$ cat src/rtl/rf_arb_pkg.sv
// rf_arb_pkg: shared definitions for the register-file port arbiter.
//   - RF_ADDR_W / RF_DATA_W : default register address / data widths
//   - REG_ZERO / REG_SP / REG_GP : architectural register numbers x0, x2, x3
//   - rd_state_e : debug-read sequencer states
package rf_arb_pkg;

  localparam int RF_ADDR_W = 5;
  localparam int RF_DATA_W = 32;

  localparam int REG_ZERO = 0;
  localparam int REG_SP   = 2;
  localparam int REG_GP   = 3;

  typedef enum logic [1:0] {
    RD_IDLE   = 2'd0,
    RD_DRAIN  = 2'd1,
    RD_SAMPLE = 2'd2,
    RD_DONE   = 2'd3
  } rd_state_e;

endpackage

$ cat src/rtl/rf_dbg_wfifo.sv
// rf_dbg_wfifo: small synchronous FIFO holding queued debug register writes.
// Ports:
//   clk, rstn        : clock (posedge), asynchronous active-low reset
//   push, push_data  : enqueue request; ignored while full
//   pop              : dequeue request; ignored while empty
//   full, empty      : occupancy flags (registered state, no lookahead)
//   head             : oldest entry, valid while !empty
// DEPTH must be a power of two so the pointers wrap naturally.
module rf_dbg_wfifo #(
  parameter int DEPTH = 2,
  parameter int WIDTH = 37
) (
  input  logic             clk,
  input  logic             rstn,
  input  logic             push,
  input  logic [WIDTH-1:0] push_data,
  input  logic             pop,
  output logic             full,
  output logic             empty,
  output logic [WIDTH-1:0] head
);

  localparam int PTR_W = (DEPTH > 1) ? $clog2(DEPTH) : 1;
  localparam int CNT_W = $clog2(DEPTH + 1);
  localparam logic [CNT_W-1:0] DEPTH_C = CNT_W'(DEPTH);

  logic [WIDTH-1:0] mem_q [DEPTH];
  logic [PTR_W-1:0] wr_ptr_q, rd_ptr_q;
  logic [CNT_W-1:0] cnt_q;
  logic             push_ok, pop_ok;

  assign full    = (cnt_q == DEPTH_C);
  assign empty   = (cnt_q == '0);
  assign head    = mem_q[rd_ptr_q];
  // Fullness is judged at cycle start: a pop in the same cycle does not
  // make room for a push until the next cycle.
  assign push_ok = push && !full;
  assign pop_ok  = pop && !empty;

  // Storage needs no reset; only entries behind the pointers are ever read.
  always_ff @(posedge clk) begin
    if (push_ok) mem_q[wr_ptr_q] <= push_data;
  end

  always_ff @(posedge clk or negedge rstn) begin
    if (!rstn) begin
      wr_ptr_q <= '0;
      rd_ptr_q <= '0;
      cnt_q    <= '0;
    end else begin
      if (push_ok) wr_ptr_q <= wr_ptr_q + 1'b1;
      if (pop_ok)  rd_ptr_q <= rd_ptr_q + 1'b1;
      if (push_ok && !pop_ok)      cnt_q <= cnt_q + 1'b1;
      else if (pop_ok && !push_ok) cnt_q <= cnt_q - 1'b1;
    end
  end

endmodule

$ cat src/rtl/rf_port_arbiter.sv
// rf_port_arbiter: shares the RF write port and read port ra2 between core
// writeback and the debug unit.
// Ports:
//   clk, rstn                    : clock, asynchronous active-low reset
//   wb_we/wb_wa/wb_wd            : core writeback (always wins, zero latency)
//   dbg_wr_valid/ready/addr/data : debug write request (queued in a FIFO)
//   dbg_rd_valid/ready/addr      : debug read request
//   dbg_rd_data, dbg_rd_done     : read result and one-cycle completion pulse
//   core_stall                   : asks the core to idle so the FIFO drains
//   rf_we/rf_wa/rf_wd            : RF write port
//   rf_ra2, rf_rd2               : RF third read port
//   dbg_wr_err                   : only with RF_ARB_PROTECT_EN; pulses when a
//                                  debug write to x2/x3 is discarded
// Optional feature macro: RF_ARB_PROTECT_EN (protects x2/x3 from debug writes).
module rf_port_arbiter
  import rf_arb_pkg::*;
#(
  parameter int QDEPTH     = 2,
  parameter int STARVE_MAX = 4,
  parameter int ADDR_W     = RF_ADDR_W,
  parameter int DATA_W     = RF_DATA_W
) (
  input  logic              clk,
  input  logic              rstn,
  input  logic              wb_we,
  input  logic [ADDR_W-1:0] wb_wa,
  input  logic [DATA_W-1:0] wb_wd,
  input  logic              dbg_wr_valid,
  output logic              dbg_wr_ready,
  input  logic [ADDR_W-1:0] dbg_wr_addr,
  input  logic [DATA_W-1:0] dbg_wr_data,
  input  logic              dbg_rd_valid,
  output logic              dbg_rd_ready,
  input  logic [ADDR_W-1:0] dbg_rd_addr,
  output logic [DATA_W-1:0] dbg_rd_data,
  output logic              dbg_rd_done,
  output logic              core_stall,
  output logic              rf_we,
  output logic [ADDR_W-1:0] rf_wa,
  output logic [DATA_W-1:0] rf_wd,
  output logic [ADDR_W-1:0] rf_ra2,
  input  logic [DATA_W-1:0] rf_rd2
`ifdef RF_ARB_PROTECT_EN
  ,
  output logic              dbg_wr_err
`endif
);

`ifdef RF_ARB_PROTECT_EN
  localparam bit PROTECT_EN = 1'b1;
`else
  localparam bit PROTECT_EN = 1'b0;
`endif

  localparam int SW = $clog2(STARVE_MAX + 1);
  localparam logic [SW-1:0]     STARVE_TOP = SW'(STARVE_MAX);
  localparam logic [SW-1:0]     STARVE_ARM = SW'(STARVE_MAX - 1);
  localparam logic [ADDR_W-1:0] A_ZERO     = ADDR_W'(REG_ZERO);
  localparam logic [ADDR_W-1:0] A_SP       = ADDR_W'(REG_SP);
  localparam logic [ADDR_W-1:0] A_GP       = ADDR_W'(REG_GP);

  logic                     fifo_full, fifo_empty, fifo_push, fifo_pop;
  logic [ADDR_W+DATA_W-1:0] fifo_head;
  logic                     wr_accept, wr_protected, slot_busy;
  logic [SW-1:0]            starve_q, starve_d;
  logic                     stall_q, stall_d;
  rd_state_e                state_q, state_d;
  logic [ADDR_W-1:0]        raddr_q, raddr_d;
  logic [DATA_W-1:0]        rdata_q, rdata_d;

  // ---------------- debug write queue ----------------
  assign dbg_wr_ready = !fifo_full;
  assign wr_accept    = dbg_wr_valid && !fifo_full;
  assign wr_protected = PROTECT_EN && ((dbg_wr_addr == A_SP) || (dbg_wr_addr == A_GP));
  // x0 and protected writes complete the handshake but are never queued.
  assign fifo_push    = wr_accept && (dbg_wr_addr != A_ZERO) && !wr_protected;

  rf_dbg_wfifo #(
    .DEPTH (QDEPTH),
    .WIDTH (ADDR_W + DATA_W)
  ) u_wfifo (
    .clk       (clk),
    .rstn      (rstn),
    .push      (fifo_push),
    .push_data ({dbg_wr_addr, dbg_wr_data}),
    .pop       (fifo_pop),
    .full      (fifo_full),
    .empty     (fifo_empty),
    .head      (fifo_head)
  );

  // ---------------- write slot ----------------
  // A core write to x0 is a no-op, so it leaves the slot free for the queue.
  assign slot_busy = wb_we && (wb_wa != A_ZERO);
  assign fifo_pop  = !slot_busy && !fifo_empty;

  always_comb begin
    rf_we = 1'b0;
    rf_wa = wb_wa;
    rf_wd = wb_wd;
    if (slot_busy) begin
      rf_we = rstn;
    end else if (!fifo_empty) begin
      rf_we          = rstn;
      {rf_wa, rf_wd} = fifo_head;
    end
  end

  // ---------------- starvation / stall ----------------
  always_comb begin
    starve_d = starve_q;
    if (fifo_empty || fifo_pop)    starve_d = '0;
    else if (starve_q != STARVE_TOP) starve_d = starve_q + 1'b1;
    // Once raised, the stall holds until the queue actually makes progress.
    stall_d = !fifo_pop && ((!fifo_empty && (starve_q == STARVE_ARM)) || stall_q);
  end

  assign core_stall = stall_q;

  // ---------------- debug read sequencer ----------------
  always_comb begin
    state_d      = state_q;
    raddr_d      = raddr_q;
    rdata_d      = rdata_q;
    dbg_rd_ready = 1'b0;
    dbg_rd_done  = 1'b0;
    rf_ra2       = '0;
    case (state_q)
      RD_IDLE: begin
        dbg_rd_ready = 1'b1;
        if (dbg_rd_valid) begin
          raddr_d = dbg_rd_addr;
          state_d = fifo_empty ? RD_SAMPLE : RD_DRAIN;
        end
      end
      // Older queued writes must land before the read is coherent.
      RD_DRAIN: begin
        if (fifo_empty) state_d = RD_SAMPLE;
      end
      RD_SAMPLE: begin
        rf_ra2 = raddr_q;
        // Bypass the write landing this very cycle, which the RF read misses.
        if (raddr_q == A_ZERO)                    rdata_d = '0;
        else if (rf_we && (rf_wa == raddr_q))     rdata_d = rf_wd;
        else                                      rdata_d = rf_rd2;
        state_d = RD_DONE;
      end
      RD_DONE: begin
        dbg_rd_done = 1'b1;
        state_d     = RD_IDLE;
      end
      default: state_d = RD_IDLE;
    endcase
  end

  assign dbg_rd_data = rdata_q;

  always_ff @(posedge clk or negedge rstn) begin
    if (!rstn) begin
      starve_q <= '0;
      stall_q  <= 1'b0;
      state_q  <= RD_IDLE;
      raddr_q  <= '0;
      rdata_q  <= '0;
    end else begin
      starve_q <= starve_d;
      stall_q  <= stall_d;
      state_q  <= state_d;
      raddr_q  <= raddr_d;
      rdata_q  <= rdata_d;
    end
  end

`ifdef RF_ARB_PROTECT_EN
  logic err_q;
  always_ff @(posedge clk or negedge rstn) begin
    if (!rstn) err_q <= 1'b0;
    else       err_q <= wr_accept && wr_protected;
  end
  assign dbg_wr_err = err_q;
`endif

endmodule

$ cat config.mk
export PLATFORM = ihp-sg13g2
export DESIGN_NAME = rf_port_arbiter
export DESIGN_NICKNAME = d
export VERILOG_FILES = /design/src/rtl/rf_arb_pkg.sv /design/src/rtl/rf_dbg_wfifo.sv /design/src/rtl/rf_port_arbiter.sv
export SDC_FILE = /design/constraint.sdc
export NUM_CORES = 1
export LEC_CHECK = 0
export ABC_AREA = 1
export BUFFER_PORTS_ARGS = -buffer_cell sg13g2_buf_2
export CORE_MARGIN = 18
export CORE_UTILIZATION = 45
export CTS_CLUSTER_SIZE = 4
export DETAILED_ROUTE_END_ITERATION = 7
export PLACE_DENSITY = 0.71
export SETUP_SLACK_MARGIN = 0.02
export SLEW_MARGIN = 20
export SYNTH_ARGS = -nofsm -noshare
export SYNTH_HDL_FRONTEND = slang
export SYNTH_HIERARCHICAL = 1
export SYNTH_SLANG_ARGS = --single-unit
$ cat constraint.sdc
create_clock -name clk -period 1.7 [get_ports clk]
set_clock_uncertainty 0.1 [all_clocks]
set_input_delay 0.085 -clock clk [delete_from_list [all_inputs] [get_ports clk]]
set_output_delay 0.085 -clock clk [all_outputs]
set_load 0.1 [all_outputs]
**Word level (Yosys, flattened, before mapping)**

Memory sizes are Yosys's and may differ from the RTL's.
Index checks and enable logic that the tools add are counted.

- Add/subtract/negate cells: 5
- Equality and inequality tests: 9
- Muxes and demuxes: 21
- Reductions and logical operators: 28

Operators with widths:

| operator | number |
|---|---|
| $mux 32 | 4 |
| $mux 5 | 3 |
| $logic_and 1x1->1 | 11 |
| $mux 2 | 5 |
| $reduce_bool 5->1 | 2 |
| $pmux 2 s4 | 1 |
| $eq 2x2->1 const B | 3 |
| $logic_not 1->1 | 6 |
| $mux 1 | 6 |
| $mux 3 | 2 |
| $eq 5x5->1 | 1 |
| $logic_not 5->1 | 1 |
| $logic_not 2->1 | 2 |
| $ne 2x2->1 const B | 2 |
| $reduce_and 2->1 | 2 |
| $reduce_bool 2->1 | 2 |
| $add 3x1->3 const B | 1 |
| $eq 3x2->1 const B | 1 |
| $ne 3x3->1 const B | 1 |
| $add 1x1->1 const B | 2 |
| $add 2x1->2 const B | 1 |
| $eq 2x1->1 const B | 1 |
| $logic_or 1x1->1 | 2 |
| $sub 2x1->2 const B | 1 |

- Register bits: 47
- Bits in writable memories: 74
- Input bits: 116
- Output and inout bits: 79
- Logic and storage cells: 72
- Memories kept: 1

Memory list:

| memory | words | width | rd ports | clocked after Yosys merged registers in | write ports | line | text |
|---|---|---|---|---|---|---|---|
| u_wfifo.mem_q | 2 | 37 | 1 | 0 | 1 | rf_dbg_wfifo.sv:27 | `logic [WIDTH-1:0] mem_q [DEPTH];` |

**Longest topological paths before layout**

Gate-level depths: netlist of run 1.

- Word-level depth: 9
- Mapped depth: 14
- Gate-level depth less buffers: 13

**Hierarchy**

The synthesis of run 1 kept the hierarchy.

By module, submodules not included:

| module | instances | cells each | area each (um2) | seq. area each (um2) |
|---|---|---|---|---|
| rf_dbg_wfifo | 1 | 394 | 6911.0 | 3821.1 |
| rf_port_arbiter | 1 | 450 | 5258.1 | 2106.5 |

**Worst setup path after synthesis of run 1**

No wires, ideal clock.

- Path type: register to register
- Start: reg u_wfifo.rd_ptr_q
- End: reg rdata_q[0], in the netlist dbg_rd_data[0]
- Library setup time: 0.120 ns
- Arrival time: 1.855 ns
- Data required time: 1.480 ns
- Setup slack: -0.375 ns
- Stages on the path, launching flop included: 13
- Buffers on the path: 3
- Path through: dfrbpq_1 buf_2 buf_2 mux2_1 nand3_1 nand2_1 nand2_1 nand3_1 nor2_2 buf_1 nand3_1 nand3_1 nand2_1

- Word-level cells in the longest chain between the ends: 7
- Elaborated cells on any way between the ends: 9
- Those cells by class: eq/ne: 1; mux: 6; reduce/logical: 1; memory: 1

RTL lines:

| item | line | text |
|---|---|---|
| start: declaration | rf_dbg_wfifo.sv:28 | `logic [PTR_W-1:0] wr_ptr_q, rd_ptr_q;` |
| start signal: assignment | rf_dbg_wfifo.sv:52 | `if (pop_ok) rd_ptr_q <= rd_ptr_q + 1'b1;` |
| $mem_v2 2x37 | n/a |  |
| net fifo_head[32] | rf_port_arbiter.sv:63 | `logic [ADDR_W+DATA_W-1:0] fifo_head;` |
| $mux 5 | rf_port_arbiter.sv:103 | `end else if (!fifo_empty) begin` |
| $mux 5 | rf_port_arbiter.sv:101 | `if (slot_busy) begin` |
| net rf_wa[0] | rf_port_arbiter.sv:39 | `output logic [ADDR_W-1:0] rf_wa,` |
| $eq 5x5->1 | rf_port_arbiter.sv:144 | `else if (rf_we && (rf_wa == raddr_q)) rdata_d = rf_wd;` |
| $logic_and 1x1->1 | rf_port_arbiter.sv:144 |  |
| $mux 32 | rf_port_arbiter.sv:144 |  |
| $mux 32 | rf_port_arbiter.sv:143 | `if (raddr_q == A_ZERO) rdata_d = '0;` |
| end signal: assignment | rf_port_arbiter.sv:170 | `rdata_q <= rdata_d;` |
| end: declaration | rf_port_arbiter.sv:69 | `logic [DATA_W-1:0] rdata_q, rdata_d;` |

The timed path passes the listed nets, and every way through them passes these cells.
A chain may end at the register's enable or synchronous reset.

**Worst setup path in the final report of run 1**

- Start: reg u_wfifo.cnt_q[1]
- End: reg rdata_q[24], in the netlist dbg_rd_data[24]

- Word-level cells in the longest chain between the ends: 7
- Elaborated cells on any way between the ends: 11
- Those cells by class: eq/ne: 1; mux: 8; reduce/logical: 2

RTL lines:

| item | line | text |
|---|---|---|
| start: declaration | rf_dbg_wfifo.sv:29 | `logic [CNT_W-1:0] cnt_q;` |
| start signal: assignment | rf_dbg_wfifo.sv:53 | `if (push_ok && !pop_ok) cnt_q <= cnt_q + 1'b1;` |
| start signal: assignment | rf_dbg_wfifo.sv:54 | `else if (pop_ok && !push_ok) cnt_q <= cnt_q - 1'b1;` |
| $logic_not 2->1 (*) | rf_dbg_wfifo.sv:33 | `assign empty = (cnt_q == '0);` |
| net fifo_empty | rf_port_arbiter.sv:62 | `logic fifo_full, fifo_empty, fifo_push, fifo_pop;` |
| $mux 5 | rf_port_arbiter.sv:103 |  |
| $mux 5 | rf_port_arbiter.sv:101 |  |
| $eq 5x5->1 | rf_port_arbiter.sv:144 |  |
| $logic_and 1x1->1 | rf_port_arbiter.sv:144 |  |
| $mux 32 (*) | rf_port_arbiter.sv:144 |  |
| $mux 32 (*) | rf_port_arbiter.sv:143 |  |

The timed path passes the listed nets; every way through them passes the cells marked *.

==> results of run 1 <==
## how the worst max path moves through the flow
stage / from / endpoint / slack [ns] / cells past startpoint
6_report: u_wfifo/cnt_q[1] / dbg_rd_data[24] / 0.06 / 15
5_1_grt: u_wfifo/cnt_q[0] / dbg_rd_data[24] / -0.05 / 15
3_3_place_gp: u_wfifo/rd_ptr_q / rf_wd[25] / 0.05 / 6
2_1_floorplan: u_wfifo/rd_ptr_q / dbg_rd_data[0] / -0.01 / 13
4_1_cts: u_wfifo/cnt_q[0] / rf_wd[20] / 0.02 / 9
3_5_place_dp: u_wfifo/cnt_q[0] / dbg_rd_data[11] / -0.11 / 13
## metrics by stage
stage	cell area (um^2)	util (%)	power, W	setup TNS [ns]	setup slack, ns
after global routing	19000	71.3	0.0198	-0.419	-0.0513
after CTS	18400	69.1	0.0184	0	0.0220
after floorplan	12800	-	0.0117	-0.252	-0.0126
after global placement	15200	56.9	0.0139	0	0.0540
after detailed placement	15200	56.9	0.0140	-1.26	-0.106
final	19000	71.3	0.0190	0	0.0602
## layout make-up
type,instances,share of cell area (%)
timing repair buffer,441,27.8
sequential,121,31.2
tie,74,2.82
multi-input combinational,577,27.6
clock inverter,7,0.200
inverter,85,2.47
clock buffer,49,7.91
## routing by layer
metal   share of wire [%]  GRT usage [%]  vias up  wire (um)
Metal5                  0              0        -          0
Metal4                3.8          0.199        0       1280
Metal3                 43           17.2      184      14500
Metal2                 53           26.9     3280      17900
Metal1                  -              -     3805          -
## cell usage in the layout (no fill, tap or decap), types with 67 or more instances in the layout
cell	netlist	final
buf_1	30	121
dfrbpq_1	121	119
buf_2	24	178
tiehi	1	74
inv_1	85	90
nand2_1	262	259
nand4_1	74	74
dlygate4sd3_1	0	82
nand3_1	78	78
buf_8	2	67
## sequential cells by signal, indices dropped and copies added (netlist names)
name,flops
raddr_q,5
u_wfifo/rd_ptr_q,1
u_wfifo/cnt_q,2
core_stall,1
starve_q,3
dbg_rd_data,32
state_q,2
u_wfifo/mem_q,74
u_wfifo/wr_ptr_q,1
## worst max-delay path: stages (launching register included)
cell and delay (ns):
dfrbpq_1 0.19, nor2_2 0.07, inv_4 0.05, nand2_2 0.11
buf_1 0.11, nand2_1 0.05, nand3_1 0.07, nand2_1 0.05
nand2_1 0.06, nor2_2 0.11, buf_8 0.10, buf_8 0.08
buf_4 0.11, nand3_1 0.11, nand3_1 0.08, nand2_1 0.06
## where the power goes
| group | internal (W) | switching, W |
|---|---|---|
| Clock | 0.00280 | 0.00115 |
| Sequential | 0.00571 | 0.000473 |
| Combinational | 0.00309 | 0.00575 |
| Total | 0.0116 | 0.00737 |
## cells by family after synthesis
kind of cell / after synthesis / synth area share (%)
compound gates: 48 / 3.58
mux: 37 / 5.52
simple gates: 488 / 33.4
flops: 121 / 48.7
buf+inv: 145 / 8.25
other cells: 1 / 0.0596
xor+xnor: 4 / 0.477
## repair_timing
action,CTS,global route
hold endpoints to repair,116,0
setup buffers,12,34
pin swaps,6,22
hold buffers,82,0
gates cloned,0,0
resized for setup,59,42
setup endpoints to repair,59,111
==> results.json, run 1 <==
{
  "status": "finished with violations",
  "violations": "fanout limit",
  "hp-class": "in -> reg",
  "ys_seq_area_share_pct": 48.7,
  "syn-cell-area_um2": 12200,
  "slew_violations": 0,
  "yosys.area.top_type": "dfrbpq_1",
  "holdCritStartpoint": "wb_wd[20]",
  "gp_congestion": 0.502,
  "power_density_nw_per_um2": 997,
  "io_buffers": 194,
  "tightest_slew_ns": 0.279,
  "tritoncts": "done",
  "grt_pass1_wl_um": 49500,
  "worstHoldPathCells": 6,
  "core_area_um2": 26700,
  "r2r_end": "dbg_rd_data[24]",
  "drc": 0,
  "io-pin-count": 195,
  "cp-start-kind": "register",
  "drive_above_1_share_pct": 22.5,
  "hold_slack_ns": 0.0303,
  "seqCellArea_um2": 5930,
  "synth_commonest_cells": "262 x nand2_1, 121 x dfrbpq_1, 85 x inv_1",
  "timing.rr.start": "u_wfifo/cnt_q[1]",
  "yosys_warnings": 4,
  "vias_per_cell": 5.37,
  "ys_types": 23,
  "worstSetupEndpointType": "register",
  "die_w_um": 200,
  "synth_top_cell_area_share_pct": 48.7,
  "grt_start_max_net_pins": 17,
  "layout_min_cycle_time_ns": 1.64,
  "cap_violations": 0,
  "dp.cells": 1170,
  "dieHeight_um": 200,
  "synth_ff_type": "dfrbpq_1",
  "die_area_um2": 40200,
  "min_to": "dbg_rd_data[20]",
  "drt_iter0_markers": 411,
  "multi_input_comb_area_um2": 5260,
  "p_leak_nw": 662,
  "post-route-period-util_pct": 96.5,
  "ys_top_cells_by_area": "dfrbpq_1 49%, nand2_1 16%, nand4_1 6.6%",
  "clock-sinks": 121,
  "max_freq_mhz": 610,
  "rows": 43,
  "wl_um": 33700,
  "initial_core_util_pct": 45.6,
  "rsz0062_at_grt": "true",
  "nWellTaps": 0,
  "post-dp-hpwl_um": 24200,
  "wire_per_inst_um": 24.9,
  "num-nets-final": 1465,
  "reg2reg_depth": 15,
  "grt_pass1_vias": 7414,
  "overflow": 0,
  "cp.arrival_ns": 1.78,
  "syn_avg_cell_area_um2": 14.4,
  "path_class": "reg -> reg",
  "finalNonFillerCells": 1354,
  "ir_drop_v": 0.0400,
  "htreeDepth": 5,
  "cts_buffer_depth": 3,
  "cp_max_fo": 8,
  "nFillCells": 1187,
  "yosysMostFrequentCell": "nand2_1",
  "dr.pass1.iters": 4,
  "syn_inst": 844,
  "worstPathRequired_ns": 1.84,
  "vias": 7269,
  "area_growth_pct": 56.4,
  "rrSetupSlack_ns": 0.06,
  "worstSkewPairLatency_ns": 0.37,
  "finalHoldViolations": 0,
  "grtUsageTotal_pct": 10.8,
  "postRouteAntennaNets": 0,
  "drv_fanout": 1,
  "numCtsBuffers": 49,
  "clkTransAtPathRegs_ns": 0.02,
  "antenna_found_initial": 0,
  "clk_root_buffer_cell": "buf_8",
  "ys_ff_latch": 121,
  "slew_headroom_pct": 88.9,
  "final-setup-viol-count": 0,
  "antenna-diode-count": 0
}
No activity file was read; power rests on OpenSTA's default activity.
==> run 2, diff against run 1 <==
--- a/config.mk
+++ b/config.mk
@@ -6,12 +6,14 @@
 export NUM_CORES = 1
 export LEC_CHECK = 0
 export ABC_AREA = 1
-export BUFFER_PORTS_ARGS = -buffer_cell sg13g2_buf_2
+export CELL_PAD_IN_SITES_DETAIL_PLACEMENT = 1
+export CELL_PAD_IN_SITES_GLOBAL_PLACEMENT = 1
 export CORE_MARGIN = 18
-export CORE_UTILIZATION = 45
+export CORE_UTILIZATION = 43
 export CTS_CLUSTER_SIZE = 4
 export DETAILED_ROUTE_END_ITERATION = 7
-export PLACE_DENSITY = 0.71
+export DONT_BUFFER_PORTS = 1
+export PLACE_DENSITY = 0.76
 export SETUP_SLACK_MARGIN = 0.02
 export SLEW_MARGIN = 20
 export SYNTH_ARGS = -nofsm -noshare
==> results.json, run 2 (synthesized netlist as in run 1, its figures left out) <==
{
  "status": "finished with violations",
  "violations": "fanout limit, setup timing",
  "wl_um": 46500,
  "metal4_length_um": 3490,
  "finalNonFillerCells": 1236,
  "path_class": "reg -> reg",
  "critPathSlowestCell": "dfrbpq_2",
  "path_cells": "buf_8 -> buf_1 -> mux2_1 -> nand3b_1 -> nand2_2 -> xnor2_1 -> nor2_2 -> nand2_2 -> buf_8 -> buf_1 -> nand2_1 -> nand3_1 -> nand2_1",
  "gp_congestion": 0.523,
  "seqCellArea_um2": 5930,
  "reg2reg_depth": 13,
  "rows": 44,
  "cp_max_fo": 6,
  "drc": 0,
  "initial_core_util_pct": 43.7,
  "vias": 7918,
  "die_area_um2": 41700,
  "final-setup-viol-count": 30,
  "layout_min_cycle_time_ns": 1.82,
  "tightest_slew_ns": 0.485,
  "endpoint": "dbg_rd_data[16]",
  "max_freq_mhz": 549,
  "clk_root_buffer_cell": "buf_8",
  "power_density_nw_per_um2": 1060,
  "timing.rr.start": "u_wfifo/rd_ptr_q",
  "worstPathRequired_ns": 1.84,
  "fin_util_pct": 66.8,
  "core_area_um2": 27900,
  "wire_per_inst_um": 37.6,
  "overflow": 0,
  "num-nets-final": 1347,
  "vias_per_cell": 6.41,
  "largest_reg_flops": 74,
  "layout_commonest_cell": "nand2_1",
  "cp_slowest_stage_delay_ns": 0.20,
  "postRouteAntennaNets": 0,
  "antenna-diode-count": 0,
  "dp_slack_ns": 0.0101,
  "layout.cells.most_common_list": "232 x nand2_1, 118 x dfrbpq_1, 117 x buf_1",
  "rrSetupSlack_ns": -0.12,
  "worstSetupEndpointType": "register",
  "dp.cells": 1023,
  "post-dp-hpwl_um": 25800,
  "r2r_end": "dbg_rd_data[16]",
  "io_buffers": 0,
  "cap_violations": 0,
  "tns_ns": -1.33,
  "grt_pass1_vias": 7648,
  "slew_headroom_pct": 80.6,
  "dr.pass1.iters": 4,
  "nFillCells": 1795,
  "drt_iter0_markers": 727,
  "die_w_um": 204,
  "slew_violations": 0,
  "nWellTaps": 0,
  "hp-class": "in -> reg",
  "drv_fanout": 1,
  "cp-start-kind": "register",
  "finalHoldViolations": 0,
  "rsz0062_at_grt": "true",
  "fin_ws_ns": -0.123,
  "ir_drop_v": 0.0163,
  "htreeDepth": 5,
  "dieHeight_um": 204,
  "p_leak_nw": 610,
  "wirelength_metal2_um": 24900,
  "numCtsBuffers": 49,
  "grt_start_max_net_pins": 48,
  "area_growth_pct": 52.8,
  "wl_metal3_um": 18100,
  "clock-sinks": 121,
  "tritoncts": "done",
  "cts_buffer_depth": 3,
  "multi_input_comb_area_um2": 5360,
  "power.total_w": 0.0197,
  "grtUsageTotal_pct": 13.1,
  "post-route-period-util_pct": 107,
  "antenna_found_initial": 0,
  "crit_start": "u_wfifo/rd_ptr_q",
  "grt_pass1_wl_um": 60600,
  "drive_above_1_share_pct": 15.9,
  "cp.arrival_ns": 1.96,
  "worstSkewPairLatency_ns": 0.37,
  "regMostFlops": "u_wfifo/mem_q",
  "clkTransAtPathRegs_ns": 0.03,
  "io-pin-count": 195
}
run 2: cell count changes in the layout (fill, tap and decap cells not counted), moves of 12 or more:
cell / change
nand2_1: -27
buf_8: +28
dlygate4sd3_1: +25
buf_4: -12
nand2_2: +27
buf_2: -156
run 2: final cells by class:
class / count / share of cell area (%)
multi-input cells: 577 / 28.8
tie cells: 74 / 2.89
repair buffers: 323 / 25.6
inverters: 85 / 2.57
clock buffers: 49 / 8.09
clock inverters: 7 / 0.205
flip-flops and latches: 121 / 31.9
run 2: stage by stage:
stage                     instance area [um^2]  hold WS (ns)
after floorplan                          12800        0.0820
after CTS                                17600     0.0000989
final                                    18600        0.0969
after detailed placement                 14100         0.104
after global routing                     18600        0.0829
after global placement                   14100         0.102
run 2: repair_timing:
item                                    4_1_cts  5_1_grt
hold endpoints to repair                    163        1
hold buffers                                107        1
endpoints found under the setup margin       34      112
pin swaps                                     7       32
gates resized for setup                      26      103
setup buffers                                10       33
run 2: worst min path at each step:
stage	startpoint	end	depth (start not counted)
floorplan	rstn	core_stall	0
global placement	dbg_wr_data[7]	u_wfifo/mem_q[1][7]	2
detailed placement	dbg_wr_data[9]	u_wfifo/mem_q[0][9]	2
CTS	wb_wd[2]	dbg_rd_data[2]	5
global route	dbg_wr_data[8]	u_wfifo/mem_q[1][8]	3
finish	dbg_wr_addr[3]	u_wfifo/mem_q[1][1]	5
run 2: routing by layer:
layer   GRT usage (%)  vias to the layer above  part of all wire (%)
Metal1              -                     3578                     -
Metal2           35.0                     3915                    54
Metal3           18.8                      423                    39
Metal4          0.385                        2                   7.5
Metal5              0                        -                 0.026
run 2: worst max-delay path, delay by kind of cell (launching register included):
family,cells,cell delay [ns]
flip-flops,1,0.20
buffers and inverters,4,0.36
multiplexers,1,0.17
XOR/XNOR,1,0.12
AND/OR/NAND/NOR,7,0.73
run 2: where the power goes:
part | switching (W) | internal (W)
Clock | 0.00126 | 0.00280
Sequential | 0.00128 | 0.00572
Combinational | 0.00558 | 0.00305
Total | 0.00812 | 0.0116
==> run 3, diff against run 2 <==
--- a/config.mk
+++ b/config.mk
@@ -5,18 +5,16 @@
 export SDC_FILE = /design/constraint.sdc
 export NUM_CORES = 1
 export LEC_CHECK = 0
-export ABC_AREA = 1
 export CELL_PAD_IN_SITES_DETAIL_PLACEMENT = 1
 export CELL_PAD_IN_SITES_GLOBAL_PLACEMENT = 1
 export CORE_MARGIN = 18
-export CORE_UTILIZATION = 43
+export CORE_UTILIZATION = 45
 export CTS_CLUSTER_SIZE = 4
 export DETAILED_ROUTE_END_ITERATION = 7
 export DONT_BUFFER_PORTS = 1
-export PLACE_DENSITY = 0.76
+export PLACE_DENSITY = 0.72
 export SETUP_SLACK_MARGIN = 0.02
 export SLEW_MARGIN = 20
 export SYNTH_ARGS = -nofsm -noshare
 export SYNTH_HDL_FRONTEND = slang
-export SYNTH_HIERARCHICAL = 1
 export SYNTH_SLANG_ARGS = --single-unit
==> constraint.sdc (replaced) <==
create_clock -name clk -period 1.9 [get_ports clk]
set_clock_uncertainty 0.1 [all_clocks]
set_input_delay 0.095 -clock clk [delete_from_list [all_inputs] [get_ports clk]]
set_output_delay 0.095 -clock clk [all_outputs]
set_load 0.1 [all_outputs]
==> results.json, run 3 <==
{
  "yosysMostFrequentCell": "mux2_1",
  "worstSkewPairLatency_ns": 0.37,
  "metal4_length_um": 438,
  "cp_max_fo": 8,
  "wire_per_inst_um": 36.7,
  "core_area_um2": 25800,
  "drv_fanout": 1,
  "overflow": 0,
  "drt_iter0_markers": 233,
  "worstPathRequired_ns": 2.04,
  "final-setup-viol-count": 0,
  "io_buffers": 0,
  "layout_commonest_cell": "mux2_1",
  "ys_top_cells_by_area": "dfrbpq_1 49%, mux2_1 21%, nand3b_1 7.0%",
  "crit_start": "u_wfifo.cnt_q[0]",
  "clock-sinks": 121,
  "ys_seq_area_share_pct": 49.3,
  "cp.arrival_ns": 1.95,
  "drc": 0,
  "wl_um": 33200,
  "dieHeight_um": 199,
  "grt_pass1_vias": 5851,
  "violations": "hold timing, fanout limit",
  "critPathSlowestCell": "or4_1",
  "finalNonFillerCells": 905,
  "slew_violations": 0,
  "post-dp-hpwl_um": 21300,
  "regMostFlops": "u_wfifo.mem_q",
  "drive_above_1_share_pct": 15.7,
  "hp-class": "in -> reg",
  "yosys_warnings": 1,
  "vias_per_cell": 6.01,
  "numCtsBuffers": 49,
  "tns_ns": 0,
  "crit_family": "simple AND/OR/NAND/NOR gates",
  "antenna-diode-count": 0,
  "worstSetupEndpointType": "register",
  "holdCritStartpoint": "wb_wd[27]",
  "syn-cell-area_um2": 12000,
  "path_cells": "or2_2 -> buf_8 -> nand2_2 -> buf_1 -> a221oi_1 -> or4_1 -> nor4_2 -> buf_8 -> buf_8 -> buf_8 -> nand3b_1 -> nand3b_1",
  "synth_commonest_cells": "139 x mux2_1, 121 x dfrbpq_1, 66 x nand3b_1",
  "power.total_w": 0.0159,
  "wirelength_metal2_um": 18600,
  "initial_core_util_pct": 46.5,
  "gp_congestion": 0.588,
  "dr.pass1.iters": 4,
  "slew_headroom_pct": 80.9,
  "htreeDepth": 5,
  "cp_common_cell": "buf_8",
  "cap_violations": 0,
  "antenna_found_initial": 0,
  "hold_slack_ns": -0.00199,
  "rsz0062_at_grt": "true",
  "max_freq_mhz": 553,
  "layout.cells.most_common_list": "138 x mux2_1, 118 x dfrbpq_1, 114 x dlygate4sd3_1",
  "synth_top_cell_area_share_pct": 49.3,
  "ys_types": 37,
  "p_int_w": 0.0101,
  "rows": 42,
  "clk_root_buffer_cell": "buf_8",
  "wl_metal3_um": 14100,
  "grtUsageTotal_pct": 10.9,
  "clkTransAtPathRegs_ns": 0.02,
  "timing.rr.start": "u_wfifo.cnt_q[0]",
  "post-route-period-util_pct": 95.2,
  "status": "finished with violations",
  "die_w_um": 199,
  "finalHoldViolations": 1,
  "clkPwrFrac_pct": 22.2,
  "io-pin-count": 195,
  "p_switching_w": 0.00579,
  "p_leak_nw": 656,
  "path_class": "reg -> reg",
  "num-nets-final": 1016,
  "dp.cells": 717,
  "nWellTaps": 0,
  "synth_ff_type": "dfrbpq_1",
  "netSwitchingFraction_pct": 36.5,
  "nFillCells": 1472,
  "pwr-share-seq_pct": 43.2,
  "yosys.area.top_type": "dfrbpq_1",
  "tritoncts": "done",
  "cp_slowest_stage_delay_ns": 0.24,
  "layout_min_cycle_time_ns": 1.81,
  "tightest_slew_ns": 0.479,
  "critPathBufInv": 5,
  "power_density_nw_per_um2": 962,
  "cts_buffer_depth": 3,
  "postRouteAntennaNets": 0,
  "grt_pass1_wl_um": 47900,
  "syn_avg_cell_area_um2": 20.4,
  "largest_reg_flops": 74,
  "syn_inst": 588,
  "grt_start_max_net_pins": 48,
  "cp-start-kind": "register",
  "vias": 5443,
  "area_growth_pct": 37.4,
  "die_area_um2": 39800,
  "ir_drop_v": 0.00861,
  "combPwrFrac_pct": 34.6,
  "ys_ff_latch": 121
}
==> run 3: changes by cell type after synthesis, moves of 25 or more <==
cell      delta
nand2b_1    -25
nand3_1     -76
nand3b_1    +64
mux2_1     +102
inv_1       -43
nand4_1     -72
nand2_1    -216
==> run 3: stage by stage <==
step | instance area, um^2 | worst slack [ns] | util, %
3_3_place_gp | 12800 | 0.121 | 49.4
5_1_grt | 16500 | 0.0147 | 63.9
6_report | 16500 | 0.0906 | 63.9
2_1_floorplan | 12600 | 0.0827 | -
4_1_cts | 16300 | 0.0256 | 63.1
3_5_place_dp | 12800 | 0.0648 | 49.4
==> run 3: worst register-to-register path, stage by stage, from the launching register on <==
cell and delay, ns:
dfrbpq_2 0.20, or2_2 0.15, buf_8 0.09, nand2_2 0.04, buf_1 0.08, a221oi_1 0.07
or4_1 0.24, nor4_2 0.19, buf_8 0.13, buf_8 0.09, buf_8 0.09, nand3b_1 0.14
nand3b_1 0.08
==> run 3: power by group through the flow <==
stage,clock (W),sequential [W],combinational (W)
3_3_place_gp,0,0.00680,0.00479
4_1_cts,0.00352,0.00683,0.00527
6_report,0.00353,0.00685,0.00550
5_1_grt,0.00369,0.00696,0.00582
3_5_place_dp,0,0.00684,0.00489
2_1_floorplan,0,0.00656,0.00417
==> run 3: cell type report <==
class / count / area [um^2] / share of cell area (%)
clock buffer: 49 / 1500 / 9.11
inverter: 42 / 229 / 1.38
tie: 74 / 537 / 3.25
timing repair buffer: 230 / 3140 / 19.0
sequential: 121 / 5930 / 35.9
multi-input combinational: 382 / 5130 / 31.1
clock inverter: 7 / 38.1 / 0.231
==> run 3: what timing repair did <==
| action | in CTS | in global routing |
|---|---|---|
| pin swaps | 2 | 7 |
| hold endpoints to repair | 163 | 0 |
| setup buffers | 1 | 9 |
| setup endpoints to repair | 32 | 51 |
| gates resized for setup | 29 | 14 |
| hold buffers | 114 | 0 |
==> run 3: final timing paths <==
path	endpoint	slack [ns]	cells past startpoint
worst max-delay path	dbg_rd_data[11]	0.09	12
worst min-delay path	dbg_rd_data[27]	-0.002	3
worst max register to register	dbg_rd_data[11]	0.09	12
worst min register to register	u_wfifo.mem_q[0][34]	0.18	2
max in group asynchronous	dbg_rd_data[5]	0.60	4
min in group asynchronous	dbg_rd_data[20]	0.40	2
==> run 3: cell families (layout without fill, tap and decap cells) <==
| group | Yosys count | in the layout | synth area share (%) |
|---|---|---|---|
| AO/OA/AOI/OAI | 28 | 28 | 2.37 |
| XOR/XNOR | 7 | 7 | 0.845 |
| buffers and inverters | 84 | 328 | 8.12 |
| flip-flops | 121 | 121 | 49.3 |
| multiplexers | 143 | 143 | 21.6 |
| other | 1 | 74 | 0.0604 |
| AND/OR/NAND/NOR | 204 | 204 | 17.6 |
==> run 3: metal layers <==
| metal | up-vias | track usage (%) | share of wire, % |
|---|---|---|---|
| Metal5 | - | 0 | 0 |
| Metal4 | 0 | 0.123 | 1.3 |
| Metal1 | 2702 | - | - |
| Metal2 | 2661 | 28.6 | 56 |
| Metal3 | 80 | 16.2 | 42 |
